**src/rtl/rvfi_retire_sequencer.sv**
```systemverilog
// rvfi_retire_sequencer: serialises up to NRET RVFI retirements per cycle, in program order,
// into a FIFO and presents them one at a time to the ISS stepping logic.
//
// Ports:
//   clk, reset                  clock, synchronous active-high reset
//   rvfi_valid_i/order/pc/insn/trap  per-lane retirement inputs (lane k at [k*W +: W])
//   irq_i                       interrupt lines, snapshotted into every entry of a pushed group
//   step_valid_o/step_ready_i   head handshake; step_*_o carry the head entry
//   count_o                     FIFO occupancy
//   overflow_o                  sticky: a whole retirement group was dropped for lack of space
//   order_err_o                 sticky: an accepted entry broke the order+1 sequence
module rvfi_retire_sequencer #(
  parameter int unsigned NRET    = 2,
  parameter int unsigned XLEN    = 32,
  parameter int unsigned ILEN    = 32,
  parameter int unsigned DEPTH   = 8,
  parameter int unsigned ORDER_W = 64,
  parameter int unsigned IRQ_W   = 32
) (
  input  logic                       clk,
  input  logic                       reset,
  input  logic [NRET-1:0]            rvfi_valid_i,
  input  logic [NRET*ORDER_W-1:0]    rvfi_order_i,
  input  logic [NRET*XLEN-1:0]       rvfi_pc_i,
  input  logic [NRET*ILEN-1:0]       rvfi_insn_i,
  input  logic [NRET-1:0]            rvfi_trap_i,
  input  logic [IRQ_W-1:0]           irq_i,
  output logic                       step_valid_o,
  input  logic                       step_ready_i,
  output logic [XLEN-1:0]            step_pc_o,
  output logic [ILEN-1:0]            step_insn_o,
  output logic                       step_trap_o,
  output logic [ORDER_W-1:0]         step_order_o,
  output logic [IRQ_W-1:0]           step_irq_o,
  output logic [$clog2(DEPTH):0]     count_o,
  output logic                       overflow_o,
  output logic                       order_err_o
);

  localparam int unsigned PW = (DEPTH > 1) ? $clog2(DEPTH) : 1;
  localparam int unsigned CW = $clog2(DEPTH) + 1;
  localparam logic [CW-1:0] DepthC = CW'(DEPTH);

  // Entry storage is not reset; outputs are masked while the FIFO is empty.
  logic [XLEN-1:0]    pc_q    [DEPTH];
  logic [XLEN-1:0]    pc_d    [DEPTH];
  logic [ILEN-1:0]    insn_q  [DEPTH];
  logic [ILEN-1:0]    insn_d  [DEPTH];
  logic               trap_q  [DEPTH];
  logic               trap_d  [DEPTH];
  logic [ORDER_W-1:0] order_q [DEPTH];
  logic [ORDER_W-1:0] order_d [DEPTH];
  logic [IRQ_W-1:0]   irq_q   [DEPTH];
  logic [IRQ_W-1:0]   irq_d   [DEPTH];

  logic [PW-1:0]      wr_ptr_q, wr_ptr_d;
  logic [PW-1:0]      rd_ptr_q, rd_ptr_d;
  logic [CW-1:0]      count_q, count_d;
  logic               overflow_q, overflow_d;
  logic               order_err_q, order_err_d;
  logic               first_q, first_d;
  logic [ORDER_W-1:0] exp_order_q, exp_order_d;

  logic [CW-1:0]      pcount;
  logic               accept;
  logic               pop;
  logic [PW-1:0]      n_written;
  logic [PW-1:0]      slot;
  logic [ORDER_W-1:0] lane_order;

  always_comb begin
    pcount = '0;
    for (int k = 0; k < NRET; k++) begin
      pcount = pcount + CW'(rvfi_valid_i[k]);
    end
    // Capacity uses the occupancy before any same-cycle pop.
    accept = (pcount <= (DepthC - count_q));
    pop    = (count_q != '0) && step_ready_i;
  end

  // Push path: compact valid lanes into consecutive slots and run the order check.
  always_comb begin
    pc_d        = pc_q;
    insn_d      = insn_q;
    trap_d      = trap_q;
    order_d     = order_q;
    irq_d       = irq_q;
    n_written   = '0;
    slot        = '0;
    lane_order  = '0;
    first_d     = first_q;
    exp_order_d = exp_order_q;
    order_err_d = order_err_q;

    if (accept) begin
      for (int k = 0; k < NRET; k++) begin
        if (rvfi_valid_i[k]) begin
          slot          = wr_ptr_q + n_written;
          lane_order    = rvfi_order_i[k*ORDER_W +: ORDER_W];
          pc_d[slot]    = rvfi_pc_i[k*XLEN +: XLEN];
          insn_d[slot]  = rvfi_insn_i[k*ILEN +: ILEN];
          trap_d[slot]  = rvfi_trap_i[k];
          order_d[slot] = lane_order;
          irq_d[slot]   = irq_i;
          if (first_d) begin
            first_d = 1'b0;
          end else if (lane_order != exp_order_d) begin
            order_err_d = 1'b1;
          end
          exp_order_d = lane_order + ORDER_W'(1);
          n_written   = n_written + PW'(1);
        end
      end
    end
  end

  always_comb begin
    wr_ptr_d   = wr_ptr_q + n_written;
    rd_ptr_d   = pop ? rd_ptr_q + PW'(1) : rd_ptr_q;
    count_d    = count_q + (accept ? pcount : '0) - CW'(pop);
    overflow_d = overflow_q | ~accept;
  end

  always_ff @(posedge clk) begin
    if (reset) begin
      wr_ptr_q    <= '0;
      rd_ptr_q    <= '0;
      count_q     <= '0;
      overflow_q  <= 1'b0;
      order_err_q <= 1'b0;
      first_q     <= 1'b1;
      exp_order_q <= '0;
    end else begin
      wr_ptr_q    <= wr_ptr_d;
      rd_ptr_q    <= rd_ptr_d;
      count_q     <= count_d;
      overflow_q  <= overflow_d;
      order_err_q <= order_err_d;
      first_q     <= first_d;
      exp_order_q <= exp_order_d;
    end
  end

  // Storage only changes on accepted pushes; reset leaves it as-is since count gates the outputs.
  always_ff @(posedge clk) begin
    if (!reset) begin
      pc_q    <= pc_d;
      insn_q  <= insn_d;
      trap_q  <= trap_d;
      order_q <= order_d;
      irq_q   <= irq_d;
    end
  end

  always_comb begin
    step_valid_o = (count_q != '0);
    step_pc_o    = step_valid_o ? pc_q[rd_ptr_q]    : '0;
    step_insn_o  = step_valid_o ? insn_q[rd_ptr_q]  : '0;
    step_trap_o  = step_valid_o ? trap_q[rd_ptr_q]  : 1'b0;
    step_order_o = step_valid_o ? order_q[rd_ptr_q] : '0;
    step_irq_o   = step_valid_o ? irq_q[rd_ptr_q]   : '0;
    count_o      = count_q;
    overflow_o   = overflow_q;
    order_err_o  = order_err_q;
  end

endmodule

```
**config.mk**
```make
export PLATFORM = asap7
export DESIGN_NAME = rvfi_retire_sequencer
export DESIGN_NICKNAME = d
export VERILOG_FILES = /design/src/rtl/rvfi_retire_sequencer.sv
export SDC_FILE = /design/constraint.sdc
export NUM_CORES = 2
export LEC_CHECK = 0
export BUFFER_PORTS_ARGS = -buffer_cell BUFx2_ASAP7_75t_R
export CORE_MARGIN = 0.5
export CORE_UTILIZATION = 50
export CORNER = TC
export DETAILED_ROUTE_END_ITERATION = 8
export GPL_TIMING_DRIVEN = 0
export HOLD_SLACK_MARGIN = 3.0
export PLACE_DENSITY = 0.69
export SKIP_CTS_REPAIR_TIMING = 1
export SLEW_MARGIN = 20
export SYNTH_ARGS = -nofsm -noshare
export SYNTH_HDL_FRONTEND = slang
export SYNTH_SLANG_ARGS = --single-unit
export TNS_END_PERCENT = 1
```
**constraint.sdc**
```tcl
# times in ps, capacitances in fF
create_clock -name clk -period 521 [get_ports clk]
set_clock_uncertainty 5 [all_clocks]
set_input_delay 52.1 -clock clk [delete_from_list [all_inputs] [get_ports clk]]
set_output_delay 52.1 -clock clk [all_outputs]
set_load 5 [all_outputs]
```
# Word-level counts from Yosys, hierarchy flattened
# Cells that the tools add are included.
[totals]
output_inout_bits = 168
wordCells = 150
latch_bits = 0
mem_count = 0
mem_bits_ro = 0
ramBits = 0
reg_bits = 1365
[classes]
magnitude_cmp = 6
div_mod_pow = 0
mul = 0
n_eq_ne = 2
bitwise_logic = 6
shift = 0
n_addsub = 10
muxes = 74
n_reduce_logical = 5
[ops]
columns = ["cell", "count"]
rows = [
  ["$mux 256", 9],
  ["$bwmux 256", 6],
  ["$mux 512", 3],
  ["$bwmux 512", 2],
  ["$mux 64", 8],
  ["$demux 64 s3", 2],
  ["$mux 32", 11],
  ["$bmux 32 s3", 3],
  ["$bmux 64 s3", 1],
  ["$demux 32 s3", 2],
  ["$add 64x1->64 const B", 2],
  ["$ne 64x64->1", 2],
  ["$mux 8", 3],
  ["$bwmux 8", 2],
  ["$mux 1", 15],
  ["$ge 4x4->1 const B", 3],
  ["$not 3->4", 3],
  ["$mux 3", 3],
  ["$lt 4x1->1 const B", 2],
  ["$add 3x1->3 const B", 2],
  ["$add 3x3->3", 2],
  ["$demux 1 s3", 2],
  ["$add 4x2->4", 1],
  ["$le 2x4->1", 1],
  ["other kinds (10)", 13],
]

# Depth between registers and ports, before layout
[depth]
word_depth = 11
depth_mapped = 14

# Worst setup path before layout
# Ideal clock, no wire load.
[synth_timing]
kind = "input port to flip-flop"
start = "input rvfi_valid_i[0]"
end = "register count_q[3] (netlist: count_o[3])"
setup_slack_ps = 26.7
arrival_time_ps = 471.8
stages = 14
setup_time_ps = 17.5
n_path_buf = 5
cell_sequence = "BUFx2 -> BUFx2 -> BUFx2 -> BUFx2 -> BUFx2 -> XOR2x2 -> NAND2x1 -> XNOR2x2 -> OR2x2 -> FAx1 -> FAx1 -> XNOR2x2 -> XNOR2x2 -> AND2x2"
[synth_via]
elab_chain_cells = 5
[synth_lines]
columns = ["element", "line_no", "source"]
rows = [
  ["from (decl)", "22", "input logic [NRET-1:0] rvfi_valid_i,"],
  ["$add 1x1->2 (*)", "74", "pcount = pcount + CW'(rvfi_valid_i[k]);"],
  ["$le 2x4->1", "77", "accept = (pcount <= (DepthC - count_q));"],
  ["$mux 2 (*)", "120", "count_d = count_q + (accept ? pcount : '0) - CW'(pop);"],
  ["$add 4x2->4 (*)", "120", ""],
  ["$sub 4x1->4 (*)", "120", ""],
  ["to (signal assigned)", "136", "count_q <= count_d;"],
  ["to (decl)", "58", "logic [CW-1:0] count_q, count_d;"],
]
# Every way passes the cells marked *; elsewhere a longest branch is shown, timed or not.
# A chain may end at the register's enable or synchronous reset.

# Worst setup path after layout
[layout_timing]
start = "register count_q[3] (netlist: count_o[3])"
end = "register order_q[172] in the netlist's numbering"
[layout_via]
elab_chain_cells = 3
[layout_lines]
columns = ["element", "line_no", "source"]
rows = [
  ["$sub 4x4->4", "77", ""],
  ["$le 2x4->1", "77", ""],
  ["$reduce_and 2->1 (no line)", "--", ""],
  ["to (signal assigned)", "150", "order_q <= order_d;"],
  ["to (decl)", "51", "logic [ORDER_W-1:0] order_q [DEPTH];"],
]
# Every way passes these cells.

==> reports/qor.json <==
{
  "clk_root_buffer_cell": {"value": "BUFx16f"},
  "worst_pin_slew": {"value": 138.6, "unit": "ps"},
  "worst_ep_arrival_time": {"value": 608, "unit": "ps"},
  "worstSetupStartpointType": {"value": "register"},
  "floorplan.die_area": {"value": 2431, "unit": "sq um"},
  "synth-seq-area-share": {"value": 34.11, "unit": "%"},
  "vias": {"value": 107700},
  "gr-usage-all-layers": {"value": 22.23, "unit": "%"},
  "final_core_utilization": {"value": 55.46, "unit": "%"},
  "switchingPower": {"value": 6.423, "unit": "mW"},
  "clock_latency": {"value": 111, "unit": "ps"},
  "regToRegStartpoint": {"value": "count_o[3]$_SDFF_PP0_"},
  "seqPwrFrac": {"value": 38.3, "unit": "%"},
  "firstDrtPassIters": {"value": 7},
  "detail_route.vias_per_cell": {"value": 9.898},
  "clk_pin_slew": {"value": 18, "unit": "ps"},
  "detail_route.drc_violations": {"value": 0},
  "rsz_0062_raised_after_global_routing": {"value": "yes"},
  "numCtsBuffers": {"value": 79},
  "power.switching_fraction": {"value": 37.54, "unit": "%"},
  "internal-power": {"value": 10.69, "unit": "mW"},
  "placementRows": {"value": 178},
  "top_area_cells_in_the_synthesized_netlist": {"value": "DFFHQNx1, OA211x2, AOI21x1, NAND2x1, BUFx2"},
  "largest_net_degree_at_the_start_of_global_routing": {"value": 25},
  "design_power_total": {"value": 17.11, "unit": "mW"},
  "worstSetupPathType": {"value": "register to register"},
  "layout.cell_area.non_filler": {"value": 1285, "unit": "sq um"},
  "grt_pass1_wl": {"value": 62.62, "unit": "mm"},
  "power.static_leakage": {"value": 1162, "unit": "nW"},
  "cts_tree": {"value": "done"},
  "maxSlewViolCount": {"value": 0},
  "critPathCaptureType": {"value": "register"},
  "syn-num-nets": {"value": 9786},
  "routed_wirelength": {"value": 47.92, "unit": "mm"},
  "antenna_cells": {"value": 0},
  "synthDominantAreaCellType": {"value": "DFFHQNx1"},
  "p_comb_share": {"value": 44.1, "unit": "%"},
  "hpwl": {"value": 35.98, "unit": "mm"},
  "core_area": {"value": 2318, "unit": "sq um"},
  "dpl_cell_area": {"value": 1210, "unit": "sq um"},
  "outcome": {"value": "complete, but fails checks"},
  "clock_tree.buffer_depth": {"value": 3},
  "drt-wirelength-per-cell": {"value": 4.404, "unit": "microns"},
  "number_of_global_route_vias_before_repair": {"value": 88490},
  "area_delta_synth_final": {"value": 10.15, "unit": "%"},
  "fillCellCount": {"value": 12420},
  "holdWs": {"value": 5.235, "unit": "ps"},
  "clockPowerShare": {"value": 17.6, "unit": "%"},
  "setup_viol": {"value": 17},
  "maxCapViolations": {"value": 0},
  "port_buffers": {"value": 413},
  "fp.dieH": {"value": 49.31, "unit": "microns"},
  "grt_remaining_overflow": {"value": 0},
  "net_count_final": {"value": 10670},
  "cts.sinks": {"value": 1365},
  "period_share": {"value": 101.1, "unit": "%"},
  "worst_setup_slack_post_dpl": {"value": -71.53, "unit": "ps"},
  "reg2reg_setup_slack": {"value": -6, "unit": "ps"},
  "finalWorstSetupSlack": {"value": -5.637, "unit": "ps"},
  "initial_core_util": {"value": 50.35, "unit": "%"},
  "design.portCount": {"value": 463},
  "synthesized_instance_count": {"value": 9488},
  "max_slew_headroom_at_the_worst_pin": {"value": 56.69, "unit": "%"},
  "globalplace.congestion": {"value": 0.7313},
  "violation_count_after_the_first_detailed_routing_iteration": {"value": 3295},
  "critical_path.startpoint": {"value": "count_o[3]$_SDFF_PP0_"},
  "hp-start": {"value": "rvfi_pc_i[60]"},
  "register_bit_total_from_synthesis": {"value": 1365},
  "violated_checks": {"value": "negative setup slack"},
  "cts-htree-levels": {"value": 3},
  "peakVddDrop": {"value": 0.006615, "unit": "V"},
  "post_route_cells_drive_above_1_share": {"value": 38.07, "unit": "%"},
  "netlist-cell-type-count": {"value": 40},
  "worstPathMaxFanout": {"value": 10},
  "ys_warn_count": {"value": 1},
  "required": {"value": 602, "unit": "ps"},
  "antenna_left": {"value": 0},
  "syn_area_per_cell": {"value": 0.1230, "unit": "sq um"},
  "finalHoldViolations": {"value": 0},
  "clock.fmax": {"value": 1.899, "unit": "GHz"},
  "die_width": {"value": 49.31, "unit": "microns"},
  "holdCritPathClass": {"value": "input pin to register"},
  "post-synth-top-area-fraction": {"value": 34.11, "unit": "%"},
  "power_density": {"value": 13310, "unit": "nW/um^2"},
  "layout_min_cycle_time": {"value": 526.6, "unit": "ps"},
  "syn_area": {"value": 1167, "unit": "sq um"}
}
synth_stat cells:
cell,n
BUFx2,984
NAND2x1,1060
AOI22x1,46
OA21x2,31
DFFHQNx1,1365
AO221x1,11
BUFx6f,4
OR2x2,63
NOR3x1,1
AO211x2,2
AO31x2,12
OR5x1,17
INVx1,937
BUFx3,16
OR4x1,16
XOR2x2,3
AOI21x1,798
AND5x2,6
AND4x1,101
XNOR2x2,203
OA22x2,2
AO21x1,672
NOR2x1,178
OA211x2,1443
BUFx4f,1
OAI22x1,37
AOI211x1,8
FAx1,3
AND3x2,1
XNOR2x1,1
OAI21x1,31
OR3x1,408
AND3x1,234
AO22x1,156
NAND3x1,11
OA221x2,1
AO32x1,334
AND2x2,237
OA31x2,2
AND5x1,52
routing by layer:
layer / share of wire [%] / up-vias / wire, microns / GRT usage [%]
M1: - / 35440 / - / -
M2: 28 / 57910 / 13560 / 44.72
M3: 45 / 12120 / 21520 / 42.20
M4: 19 / 2006 / 9148 / 12.06
M5: 6.8 / 155 / 3272 / 9.966
M6: 0.39 / 62 / 187 / 0.3769
M7: 0.49 / - / 236 / 1.047
sequential cells by signal (all words and copies together), names as in the netlist:
name	flops
overflow_o	1
pc_q	256
count_o	4
trap_q	8
wr_ptr_q	3
order_err_o	1
exp_order_q	64
rd_ptr_q	3
first_q	1
insn_q	256
order_q	512
irq_q	256
worst paths after layout:
path / depth (start not counted) / to
worst max-delay path: 10 / order_q[172]$_DFFE_PP_
worst min register to register: 1 / insn_q[8]$_DFFE_PP_
worst min-delay path: 4 / pc_q[220]$_DFFE_PP_
worst max register to register: 10 / order_q[172]$_DFFE_PP_
critical path, stage by stage, from the launching register on:
cell	delay [ps]
DFFHQNx1	67
INVx2	27
OR4x1	49
OA22x2	29
BUFx2	35
AND2x2	36
BUFx2	44
OAI21x1	25
BUFx2	69
BUFx2	61
AO32x1	39
cell families after synthesis:
logic type	after synthesis	synth area share, %
AO/OA/AOI/OAI	3586	34.77
XOR/XNOR	207	2.846
adder cells (fa/ha/maj)	3	0.05248
buffers and inverters	1942	9.840
flip-flops	1365	34.11
AND/OR/NAND/NOR	2385	18.38
metrics by stage:
step,instances,setup TNS [ps]
after floorplan,9488,0
after global placement,10350,-33517
after detailed placement,10350,-33725
after CTS,10490,-25347
after global routing,10880,-13.86
final,10880,-25.67
power by group through the flow:
| stage | clock [mW] | combinational [mW] | sequential (mW) |
|---|---|---|---|
| after floorplan | 0 | 5.66 | 6.57 |
| after global placement | 0 | 7.22 | 6.64 |
| after detailed placement | 0 | 7.29 | 6.66 |
| after CTS | 2.97 | 7.31 | 6.54 |
| after global routing | 3.06 | 7.74 | 6.61 |
| final | 3.02 | 7.55 | 6.55 |
layout make-up:
class	instances	area, sq um	area share [%]
multi-input cells	6181	654.3	50.90
inverters	937	41.06	3.194
well taps	446	13.01	1.012
repair buffers	800	58.64	4.562
plain buffers	1005	75.52	5.876
clock inverters	31	5.001	0.3891
flip-flops and latches	1365	398.0	30.97
clock buffers	116	39.77	3.094
placed cells by master, fill, tap and decap left out, types with 31 or more instances in the layout:
master,instances
AND4x1,101
AO21x1,672
BUFx24,75
OAI22x1,37
AO32x1,334
OR3x1,408
INVx1,933
XNOR2x2,203
AOI21x1,798
AOI22x1,46
OAI21x1,31
OR2x2,63
BUFx3,75
AO22x1,156
AND2x2,237
AND5x1,52
NAND2x1,1058
DFFHQNx1,1364
OA211x2,1443
NOR2x1,177
BUFx2,1712
AND3x1,227
OA21x2,31
(Power assumes the default switching activity.)
